File: src/rtl/prog_loader.sv
// Byte-stream program loader: receives a length/payload/checksum frame, writes the
// payload into CPU memory from address 0 and releases CPU reset only on a good checksum.
module prog_loader #(
   parameter int ADDR_W = 5,
   parameter int DATA_W = 8
) (
   input  logic              clk,
   input  logic              rst_n,
   input  logic              start,
   input  logic              rx_valid,
   output logic              rx_ready,
   input  logic [DATA_W-1:0] rx_data,
   output logic [ADDR_W-1:0] mem_addr,
   output logic [DATA_W-1:0] mem_data,
   output logic              mem_wr,
   output logic              cpu_rst_n,
   output logic              busy,
   output logic              done,
   output logic              err
);

   localparam logic [2:0] S_IDLE = 3'd0;
   localparam logic [2:0] S_LEN  = 3'd1;
   localparam logic [2:0] S_DATA = 3'd2;
   localparam logic [2:0] S_CSUM = 3'd3;
   localparam logic [2:0] S_RUN  = 3'd4;
   localparam logic [2:0] S_ERR  = 3'd5;

   localparam logic [DATA_W-1:0] MAX_LEN = DATA_W'(1 << ADDR_W);

   logic [2:0]        state;
   logic [2:0]        state_nxt;
   logic [ADDR_W-1:0] cnt;
   logic [ADDR_W-1:0] last;
   logic [DATA_W-1:0] sum;
   logic              accept;
   logic              loading_nxt;

   assign accept      = rx_valid & rx_ready;
   assign loading_nxt = (state_nxt == S_LEN) || (state_nxt == S_DATA) || (state_nxt == S_CSUM);

   always_comb begin
      state_nxt = state;
      case (state)
         S_IDLE, S_RUN, S_ERR: begin
            if (start) state_nxt = S_LEN;
         end
         S_LEN: begin
            if (accept) begin
               if ((rx_data == '0) || (rx_data > MAX_LEN)) state_nxt = S_ERR;
               else                                        state_nxt = S_DATA;
            end
         end
         S_DATA: begin
            if (accept && (cnt == last)) state_nxt = S_CSUM;
         end
         S_CSUM: begin
            if (accept) state_nxt = (rx_data == sum) ? S_RUN : S_ERR;
         end
         default: state_nxt = S_IDLE;
      endcase
   end

   // Status outputs are registered from the next state so they change together with it.
   always_ff @(posedge clk or negedge rst_n) begin
      if (!rst_n) begin
         state     <= S_IDLE;
         rx_ready  <= 1'b0;
         busy      <= 1'b0;
         done      <= 1'b0;
         cpu_rst_n <= 1'b0;
         err       <= 1'b0;
         mem_wr    <= 1'b0;
         mem_addr  <= '0;
         mem_data  <= '0;
         cnt       <= '0;
         last      <= '0;
         sum       <= '0;
      end else begin
         state     <= state_nxt;
         rx_ready  <= loading_nxt;
         busy      <= loading_nxt;
         done      <= (state_nxt == S_RUN);
         cpu_rst_n <= (state_nxt == S_RUN);
         err       <= (state_nxt == S_ERR);
         mem_wr    <= 1'b0;

         if ((state == S_LEN) && accept) begin
            cnt  <= '0;
            sum  <= '0;
            last <= ADDR_W'(rx_data - DATA_W'(1));
         end

         // The counter holds at the last address so it can never wrap past 31.
         if ((state == S_DATA) && accept) begin
            mem_wr   <= 1'b1;
            mem_addr <= cnt;
            mem_data <= rx_data;
            sum      <= sum + rx_data;
            if (cnt != last) cnt <= cnt + ADDR_W'(1);
         end
      end
   end

endmodule
File: config.mk
export PLATFORM = ihp-sg13g2
export DESIGN_NAME = prog_loader
export DESIGN_NICKNAME = d
export VERILOG_FILES = /design/src/rtl/prog_loader.sv
export SDC_FILE = /design/constraint.sdc
export NUM_CORES = 1
export LEC_CHECK = 0
export BUFFER_PORTS_ARGS = -buffer_cell sg13g2_buf_4
export CORE_ASPECT_RATIO = 1.1
export CORE_MARGIN = 20
export CORE_UTILIZATION = 50
export CTS_BUF_LIST = sg13g2_buf_16
export CTS_CLUSTER_SIZE = 4
export DETAILED_ROUTE_END_ITERATION = 8
export GPL_ROUTABILITY_DRIVEN = 0
export HOLD_SLACK_MARGIN = 0.05
export MAX_ROUTING_LAYER = Metal4
export PLACE_DENSITY_LB_ADDON = 0.05
export SLEW_MARGIN = 20
export SYNTH_ARGS = -nofsm -noshare
export SYNTH_HDL_FRONTEND = slang
export SYNTH_SLANG_ARGS = --single-unit
File: constraint.sdc
create_clock -name clk -period 1.85 [get_ports clk]
set_input_delay 0.37 -clock clk [delete_from_list [all_inputs] [get_ports clk]]
set_output_delay 0.37 -clock clk [all_outputs]
set_load 0.02 [all_outputs]
# Yosys cells after proc, flatten, opt, wreduce, memory -nomap -nowiden
# Index checks and enable logic that the tools add are counted.
# word_totals
register_bits	38
word_cells	51
out_inout_bits	19
inputBits	12
# classes
add_sub_neg	3
bitwise_logic	1
mux	13
n_reduce_logical	10
eq_ne	13
n_lt_le_gt_ge	1
# ops
operator	n
$mux W8	2
$mux W3	5
$mux W5	3
$eq A3 B2 Y1 const B	4
$eq A3 B3 Y1 const B	4
$pmux W3 S4	1
$add A8 B8 Y8	1
$eq A8 B8 Y1	1
$gt A8 B6 Y1 const B	1
$logic_not A8 Y1	1
$eq A3 B1 Y1 const B	2
$add A5 B1 Y5 const B	1
$eq A5 B5 Y1	1
$ne A5 B5 Y1	1
$sub A5 B1 Y5 const B	1
$logic_and A1 B1 Y1	3
$logic_not A3 Y1	1
$logic_or A1 B1 Y1	3
$reduce_or A3 Y1	1
$mux W1	2
$reduce_bool A2 Y1	1
$and A1 B1 Y1	1

# Longest topological paths before layout
# Gate-level depths: netlist (run 1).
# logic_depth
word_depth	8
ltp_mapped	9

# Least setup slack after synthesis (run 1)
# No wires, ideal clock.
# synth_path
path_kind	in2reg
startpoint	in rx_data[1]
endpoint	reg sum[5]
cell_stages	8
path_buffers	1
setup_slack_ns	0.417
required_time_ns	1.731
arrival_time_ns	1.314
path_cell_list	buf_16 > or2_1 > a21o_1 > a221oi_1 > a21o_1 > o21ai_1 > mux4_1 > a21o_1
# synth_via
elab_chain_len	2
# synth_lines
item	line	source
start, declared	12	input logic [DATA_W-1:0] rx_data,
$add A8 B8 Y8	99	sum <= sum + rx_data;
$mux W8	95	if ((state == S_DATA) && accept) begin
end signal, assigned	99	
end, declared	35	logic [DATA_W-1:0] sum;
# No other way between the ends.
# A chain may end at the register's enable or synchronous reset.

# Worst setup path after layout (run 1)
# layout_path
startpoint	in rx_data[2]
endpoint	reg sum[5]
# The elaborated chain is that of the path after synthesis.

==> results of run 1 <==
## routing by layer
layer | routed length, µm | vias to the layer above | GRT usage, %
Metal1 | - | 891 | -
Metal2 | 3950 | 762 | 16.4
Metal3 | 2740 | 17 | 8.60
Metal4 | 128 | 0 | 0.143
Metal5 | 0 | - | -
## area by class of cell
type,count,area [µm²]
Inverter,9,49.0
Clock inverter,2,10.9
Clock buffer,9,408
Fill cell,364,2560
Sequential cell,38,1860
Multi-Input combinational cell,163,1810
Timing Repair Buffer,47,559
## cells in the final DEF (no fill, tap or decap), drive strengths merged
cell type  netlist  final
buf             14     56
a22oi            3      3
nand4            5      5
a21o            10     10
or4              2      2
or3              1      1
a21oi            9      9
a221oi           3      3
nand2b           1      1
nand2           19     19
mux2            14     14
xor2             8      8
nor2            18     18
nand3b           1      1
nand3            6      6
nor4             2      2
mux4             1      1
dfrbpq          38     38
or2              3      3
xnor2           15     15
o21ai           25     25
and2             7      7
nor3             5      5
and4             2      2
nor2b            3      3
inv              9     11
## through the flow
| stage | instance area (µm²) | cells |
|---|---|---|
| after floorplan | 3890 | 224 |
| after global placement | 4280 | 257 |
| after detailed placement | 4280 | 257 |
| after CTS | 4700 | 268 |
| after global routing | 4700 | 268 |
| final | 4700 | 268 |
## critical path: stages
cell	delay, ns
buf_4	0.08
buf_1	0.09
nor2_1	0.14
nor2b_1	0.08
a221oi_1	0.22
a21o_1	0.13
o21ai_1	0.05
mux4_1	0.20
a21o_1	0.11
## where the power goes
group	total (µW)	switching, µW	internal [µW]
Combinational	618	316	302
Sequential	1490	112	1380
Clock	979	270	708
Total	3090	698	2390
## cells by family (layout without fill, tap and decap cells)
kind of cell / after synthesis / in the layout / share of synthesized area (%)
mux: 15 / 15 / 7.55
compound gates: 50 / 50 / 13.1
flops: 38 / 38 / 47.8
buf+inv: 23 / 67 / 5.64
xor+xnor: 23 / 23 / 8.58
simple gates: 75 / 75 / 17.2
## flip-flops by register name, indices dropped and copies added (netlist names)
register  cells
busy          1
cnt           5
done          1
err           1
last          5
mem_addr      5
mem_data      8
mem_wr        1
state         3
sum           8
## final timing paths
kind,slack [ns],endpoint,cells after the start,from
worst min register to register,0.29,last[3],2,last[3]
worst max register to register,0.43,sum[3],8,state[1]
worst min-delay path,0.29,last[3],2,last[3]
min in group asynchronous,0.41,sum[4],1,rst_n
worst max-delay path,0.42,sum[5],9,rx_data[2]
max in group asynchronous,0.87,done,3,rst_n
==> results.json, run 1 <==
{
  "synth_area_leaders": "dfrbpq_1 48%, mux2_1 6.1%, o21ai_1 5.8%, xnor2_1 5.6%, nand2_1 3.5%",
  "setup_violations": 0,
  "cts_hold_buf": 0,
  "period_share_pct": 77.2,
  "clock_path_buffers": 2,
  "die_h_um": 133,
  "die_w_um": 124,
  "yosysTopAreaCellShare_pct": 47.8,
  "synthTopCellsByCount": "38 x dfrbpq_1, 25 x o21ai_1, 19 x nand2_1",
  "min_path_type": "register to register",
  "synth_warnings": 1,
  "finalClockSkew_ns": 0.00304,
  "worst_slew_pin_slew_ns": 0.242,
  "status": "finished clean",
  "cts_buffers": 9,
  "leakage_uw": 0.194,
  "syn-cell-area_um2": 3890,
  "first_iter_violations": 73,
  "fmax_mhz": 700,
  "post-cts-setup-buffer-count": 0,
  "cp-start-kind": "input port",
  "io_buffers": 30,
  "wl_um": 6830,
  "drv_fanout": 0,
  "coreArea_um2": 7260,
  "grt_pass1_vias": 1690,
  "ios": 31,
  "ys_ff_latch": 38,
  "path_max_fanout": 8,
  "final.setup.tns_ns": 0,
  "nets": 280,
  "drc": 0,
  "cts_tree": "done",
  "critPathCaptureType": "register",
  "ir_drop_mv": 3.98,
  "ys.flop_type": "dfrbpq_1",
  "fin_hold_ws_ns": 0.286,
  "start_util_pct": 53.6,
  "gr-total-overflow": 0,
  "clock-sinks": 38,
  "antenna_found_initial": 0,
  "yosysTopAreaCell": "dfrbpq_1",
  "critPathRequiredTime_ns": 1.89,
  "placementRows": 23,
  "synthDistinctLibCells": 32,
  "n_antenna_cell": 0,
  "max_slew_margin_pct": 90.3,
  "cts_root_buf": "buf_16",
  "worstSetupPathType": "input port to register",
  "syn_nets": 236,
  "power_density_nw_per_um2": 658,
  "synthCells": 224,
  "cts.repair.resized": 0,
  "grt_pass1_wl_um": 11100,
  "dpl.hpwl_um": 5300,
  "wl_per_cell_um": 25.5,
  "fin_crit_ns": 1.43,
  "track_usage_pct": 8.41,
  "dp_slack_ns": 0.267,
  "ys_seq_area_share_pct": 47.8,
  "drive_above_1_share_pct": 15.7,
  "detail-route-antenna-nets": 0,
  "maxCapViolCount": 0,
  "vias": 1670,
  "syn_to_final_growth_pct": 20.7,
  "clkLatencyLatePin_ns": 0.16,
  "drt_pre_antenna_iters": 4,
  "clk_pin_slew_ns": 0.02,
  "yosysMostFrequentCell": "dfrbpq_1",
  "final_util_pct": 64.7,
  "power_uw": 3090,
  "tap-cell-count": 0,
  "rsz0062_at_grt": "false",
  "finalWorstSetupSlack_ns": 0.421,
  "grt_max_degree": 9,
  "syn_area_per_cell_um2": 17.4,
  "ctsHtreeMaxLevel": 3,
  "via_per_inst": 6.23,
  "worstPathArrival_ns": 1.47,
  "die_area_um2": 16400,
  "hold_viol": 0,
  "slew_viol_final": 0
}
Power figures use the tool's default switching activity.
==> run 2, diff against run 1 <==
Settings changed: ABC_AREA set to 1.
Clock period 1.85 ns to 1.15 ns, I/O delays scaled along.
==> run 2 against run 1 <==
Total power grew 63%; setup slack lost 0.42 ns; utilization grew 9.4 points; synthesized area shrank 10%; flip-flop and latch count is the same; global-route usage grew 0.55 points; first-iteration DRC count shrank 9.6%; sequential share of layout area shrank 1.2 points; clock power grew 62%; die area shrank 7.0%.
==> results.json, run 2 <==
{
  "wl_um": 6890,
  "period_share_pct": 100,
  "ir_drop_mv": 7.61,
  "cts_buffers": 9,
  "worst_slew_pin_slew_ns": 0.349,
  "antenna_found_initial": 0,
  "nets": 336,
  "syn-cell-area_um2": 3500,
  "final_cell_mix": "58 x buf_1, 38 x nand2_1, 31 x o21ai_1, 31 x dfrbpq_1",
  "synthTopCellsByCount": "39 x nand2_1, 38 x dfrbpq_1, 31 x o21ai_1",
  "clock_path_buffers": 2,
  "gr-total-overflow": 0,
  "drive_above_1_share_pct": 26.9,
  "coreArea_um2": 6590,
  "placementRows": 22,
  "cp.buffers_inverters": 0,
  "cts_tree": "done",
  "start_util_pct": 53.1,
  "die_h_um": 128,
  "setup_violations": 0,
  "max_slew_margin_pct": 86.1,
  "path_max_fanout": 3,
  "ys.flop_type": "dfrbpq_1",
  "rsz0062_at_grt": "true",
  "via_per_inst": 5.39,
  "crit_path_cell_trace": "xor2_1 > nand2_2 > nand2_2 > nand2_2 > nand2_2 > nand2_2 > nand2_2 > nand2_2 > nand3_1 > nand2_1 > nand2_1 > nand3_1 > nand2_1",
  "fin_hold_ws_ns": 0.277,
  "min_path_type": "input port to asynchronous set/reset pin",
  "critPathRequiredTime_ns": 1.19,
  "worstSetupPathType": "register to register",
  "clkLatencyLatePin_ns": 0.16,
  "grt_pass1_wl_um": 10600,
  "cp-start-kind": "register",
  "wl_metal3_um": 2770,
  "io_buffers": 30,
  "slew_viol_final": 0,
  "power_density_nw_per_um2": 1040,
  "synth_area_leaders": "dfrbpq_1 53%, nand2_1 8.1%, o21ai_1 8.0%, inv_1 4.7%, nand2_2 4.0%",
  "hold_viol": 0,
  "ios": 31,
  "leakage_uw": 0.144,
  "grt_max_degree": 9,
  "largestRegisters": "mem_data (8), sum (8)",
  "drc": 0,
  "finalClockSkew_ns": 0.00218,
  "status": "finished clean",
  "wl_metal2_um": 3950,
  "grt_pass1_vias": 1755,
  "n_antenna_cell": 0,
  "clock-sinks": 38,
  "syn_nets": 239,
  "power_uw": 5050,
  "cts_root_buf": "buf_16",
  "cts_hold_buf": 0,
  "maxCapViolCount": 0,
  "wl_per_cell_um": 21.3,
  "instances_no_fill": 324,
  "fmax_mhz": 870,
  "ctsHtreeMaxLevel": 3,
  "cp_slowest_cell": "dfrbpq_1",
  "fin_crit_ns": 1.15,
  "placed_cells_incl_taps": 302,
  "ys_seq_area_share_pct": 53.2,
  "layout_commonest_cell": "buf_1",
  "die_w_um": 120,
  "drt_pre_antenna_iters": 4,
  "ys_ff_latch": 38,
  "yosysTopAreaCell": "dfrbpq_1",
  "critPathTopFamily": "simple AND/OR/NAND/NOR gates",
  "slowest_delay_ns": 0.21,
  "clk_pin_slew_ns": 0.02,
  "yosysMostFrequentCell": "nand2_1",
  "syn_area_per_cell_um2": 15.4,
  "cpMostUsedCell": "nand2_2",
  "track_usage_pct": 8.95,
  "synthCells": 227,
  "syn_to_final_growth_pct": 39.5,
  "critPathCaptureType": "register",
  "synthDistinctLibCells": 25,
  "dpl.hpwl_um": 5080,
  "drv_fanout": 0,
  "wl_metal4_um": 173,
  "worstPathArrival_ns": 1.19,
  "die_area_um2": 15300,
  "synth_warnings": 1,
  "final_util_pct": 74.1,
  "detail-route-antenna-nets": 0,
  "yosysTopAreaCellShare_pct": 53.2,
  "vias": 1747,
  "tap-cell-count": 0,
  "first_iter_violations": 66
}
[run 2: power breakdown]
part           total (µW)  switching, µW  internal (µW)
combinational        1060            557            499
sequential           2410            135           2270
clock                1590            449           1140
[run 2: cell families (layout without fill, tap and decap cells)]
logic type      after synthesis  count (layout)  share of synthesized area [%]
buf+inv                      38             135                           6.54
mux                           2               2                           1.04
xor+xnor                      8               8                           3.32
simple gates                 96              96                           23.8
flops                        38              38                           53.2
compound gates               45              45                           12.1
[run 2: layout make-up]
cell class,instances,area [µm²]
Clock buffer,9,408
Clock inverter,2,10.9
Fill cell,306,1710
Inverter,32,189
Multi-Input combinational cell,151,1460
Sequential cell,38,1870
Timing Repair Buffer,92,933
[run 2: metal layers]
metal | part of all wire, % | track usage, %
Metal5 | 0 | -
Metal4 | 2.5 | 0
Metal3 | 40 | 9.44
Metal2 | 57 | 17.3
[run 2: metrics by stage]
| step | area (µm²) | setup WS [ns] | setup TNS, ns |
|---|---|---|---|
| global route | 4880 | -0.116 | -0.377 |
| floorplan | 3500 | 0.0143 | 0 |
| detailed placement | 4250 | -0.194 | -0.875 |
| global placement | 4250 | -0.197 | -0.787 |
| finish | 4880 | 0.000238 | 0 |
| CTS | 4690 | 0.00255 | 0 |
[run 2: path summary, 6_finish.rpt]
check / from / to / slack, ns / cells past startpoint
hold / removal: rst_n / cnt[0] / 0.28 / 1
max in group asynchronous: rst_n / sum[0] / 0.58 / 2
setup / recovery: sum[2] / sum[7] / 0.0002 / 13
min in group clk: rx_data[5] / mem_data[5] / 0.28 / 3
setup reg to reg: sum[2] / sum[7] / 0.0002 / 13
hold reg to reg: mem_addr[3] / mem_addr[3] / 0.29 / 2
[run 2: what timing repair did]
item | CTS | global route
setup buffers | 1 | 11
setup endpoints to repair | 2 | 11
pin swaps | 2 | 13
resized for setup | 2 | 25
[run 2: worst reg2reg max path: cells and delay by family, from the launching register on]
family	cells	stage delay (ns)
simple gates	12	0.65
flops	1	0.21
xor+xnor	1	0.18
==> run 3, diff against run 2 <==
Settings changed: REMOVE_ABC_BUFFERS set to 1.
==> run 3 against run 2 <==
Largest power group unchanged; first-iteration DRC count increased by 39%; critical path depth decreased by 5; critical path type unchanged; wire length decreased by 2.2%; the flow now finishes with violations (negative setup slack).
==> results.json, run 3 (synthesis results as in run 2) <==
{
  "maxCapViolCount": 0,
  "rrSetupSlack_ns": -0.03,
  "metal3_usage_pct": 9.75,
  "cts_root_buf": "buf_16",
  "clk_pin_slew_ns": 0.02,
  "fin_area_um2": 4840,
  "critPathCaptureType": "register",
  "largestRegisters": "mem_data (8), sum (8)",
  "use_metal4_pct": 0,
  "ios": 31,
  "fillers": 298,
  "antenna_found_initial": 0,
  "gr-total-overflow": 0,
  "start_util_pct": 53.1,
  "fmax_mhz": 846,
  "die_w_um": 120,
  "worstSetupPathType": "register to register",
  "failed_checks": "negative setup slack",
  "grt_pass1_vias": 1768,
  "drv_fanout": 0,
  "status": "finished, violations left",
  "clock_path_buffers": 2,
  "final_cell_mix": "59 x buf_1, 39 x nand2_1",
  "critPathRequiredTime_ns": 1.19,
  "placed_cells_incl_taps": 308,
  "slew_viol_final": 0,
  "drt_pre_antenna_iters": 4,
  "worstPathArrival_ns": 1.22,
  "grt_max_degree": 9,
  "layout_commonest_cell": "buf_1",
  "n_antenna_cell": 0,
  "coreArea_um2": 6590,
  "nets": 340,
  "ir_drop_mv": 12.8,
  "grt_pass1_wl_um": 10600,
  "period_share_pct": 103,
  "die_area_um2": 15300,
  "path_max_fanout": 4,
  "instances_no_fill": 328,
  "drive_above_1_share_pct": 24.7,
  "dp_slack_ns": -0.129,
  "cts_buffers": 9,
  "setup_violations": 2,
  "finalWorstSetupSlack_ns": -0.0315,
  "power_uw": 5030,
  "rsz0062_at_grt": "true",
  "syn_to_final_growth_pct": 38.4,
  "die_h_um": 128,
  "cts_tree": "done",
  "vias": 1740,
  "placementRows": 22,
  "finalClockSkew_ns": 0.00190,
  "track_usage_pct": 8.99,
  "clock-sinks": 38,
  "min_path_type": "input port to asynchronous set/reset pin",
  "cts_hold_buf": 0,
  "cp-startpoint": "sum[2]",
  "metal2_usage_pct": 17.0,
  "clkLatencyLatePin_ns": 0.16,
  "detail-route-antenna-nets": 0,
  "busiest_layer": "Metal2",
  "via_per_inst": 5.30,
  "worst_slew_pin_slew_ns": 0.277,
  "tap-cell-count": 0,
  "wl_um": 6730,
  "first_iter_violations": 92,
  "dpl.hpwl_um": 4910,
  "power_density_nw_per_um2": 1040,
  "leakage_uw": 0.147,
  "placed_cell_area_um2": 4310,
  "r2r-start": "sum[2]",
  "cp-start-kind": "register",
  "ctsHtreeMaxLevel": 3,
  "io_buffers": 30,
  "hold_viol": 0,
  "drc": 0,
  "max_slew_margin_pct": 88.9,
  "fin_crit_ns": 1.18,
  "final_util_pct": 73.5,
  "wl_per_cell_um": 20.5
}
run 3: changes by cell type in the layout (fill, tap and decap cells not counted), moves of 2 or more:
cell and change:
nor2_1 +2, nor2_2 -2, buf_2 +2, inv_1 +3, inv_2 -2, buf_4 +3
run 3: where the power goes:
group,internal (µW),switching [µW],total (µW)
Clock,1140,434,1570
Combinational,499,557,1060
Sequential,2270,133,2400
run 3: metal layers:
| metal | part of all wire (%) | routed length (µm) |
|---|---|---|
| Metal4 | 3.6 | 241 |
| Metal3 | 42 | 2830 |
| Metal5 | 0 | 0 |
| Metal2 | 54 | 3660 |
run 3: critical path: stages, from the launching register on:
cell and delay, ns:
dfrbpq_2 0.18, xor2_1 0.12, buf_1 0.09, nand2b_1 0.09, nor4_2 0.14, a21oi_2 0.10
nor3_2 0.12, nand2_2 0.09, a21o_1 0.13
run 3: final cells by class:
cell class	count	area [µm²]	area share, %
sequential	38	1870	38.7
timing repair buffer	96	933	19.3
clock buffer	9	408	8.43
clock inverter	2	10.9	0.225
inverter	32	180	3.71
multi-input combinational	151	1440	29.6
run 3: through the flow:
stage / TNS, ns / hold WS (ns)
2_1_floorplan: -1.35 / 0.276
3_3_place_gp: -0.437 / 0.281
3_5_place_dp: -0.482 / 0.284
4_1_cts: -0.0137 / 0.271
5_1_grt: -0.520 / 0.278
6_report: -0.0405 / 0.278
run 3: timing repair:
action                                  CTS  global route
pin swaps                                 3            10
resized for setup                         3            12
endpoints found under the setup margin    2            11
setup buffers                             5             5
run 3: path summary, 6_finish.rpt:
path	to	cells past startpoint
setup / recovery	busy	8
hold / removal	cnt[4]	1
setup reg to reg	busy	8
hold reg to reg	mem_addr[2]	2
max in group asynchronous	sum[1]	2
min in group clk	mem_addr[2]	2
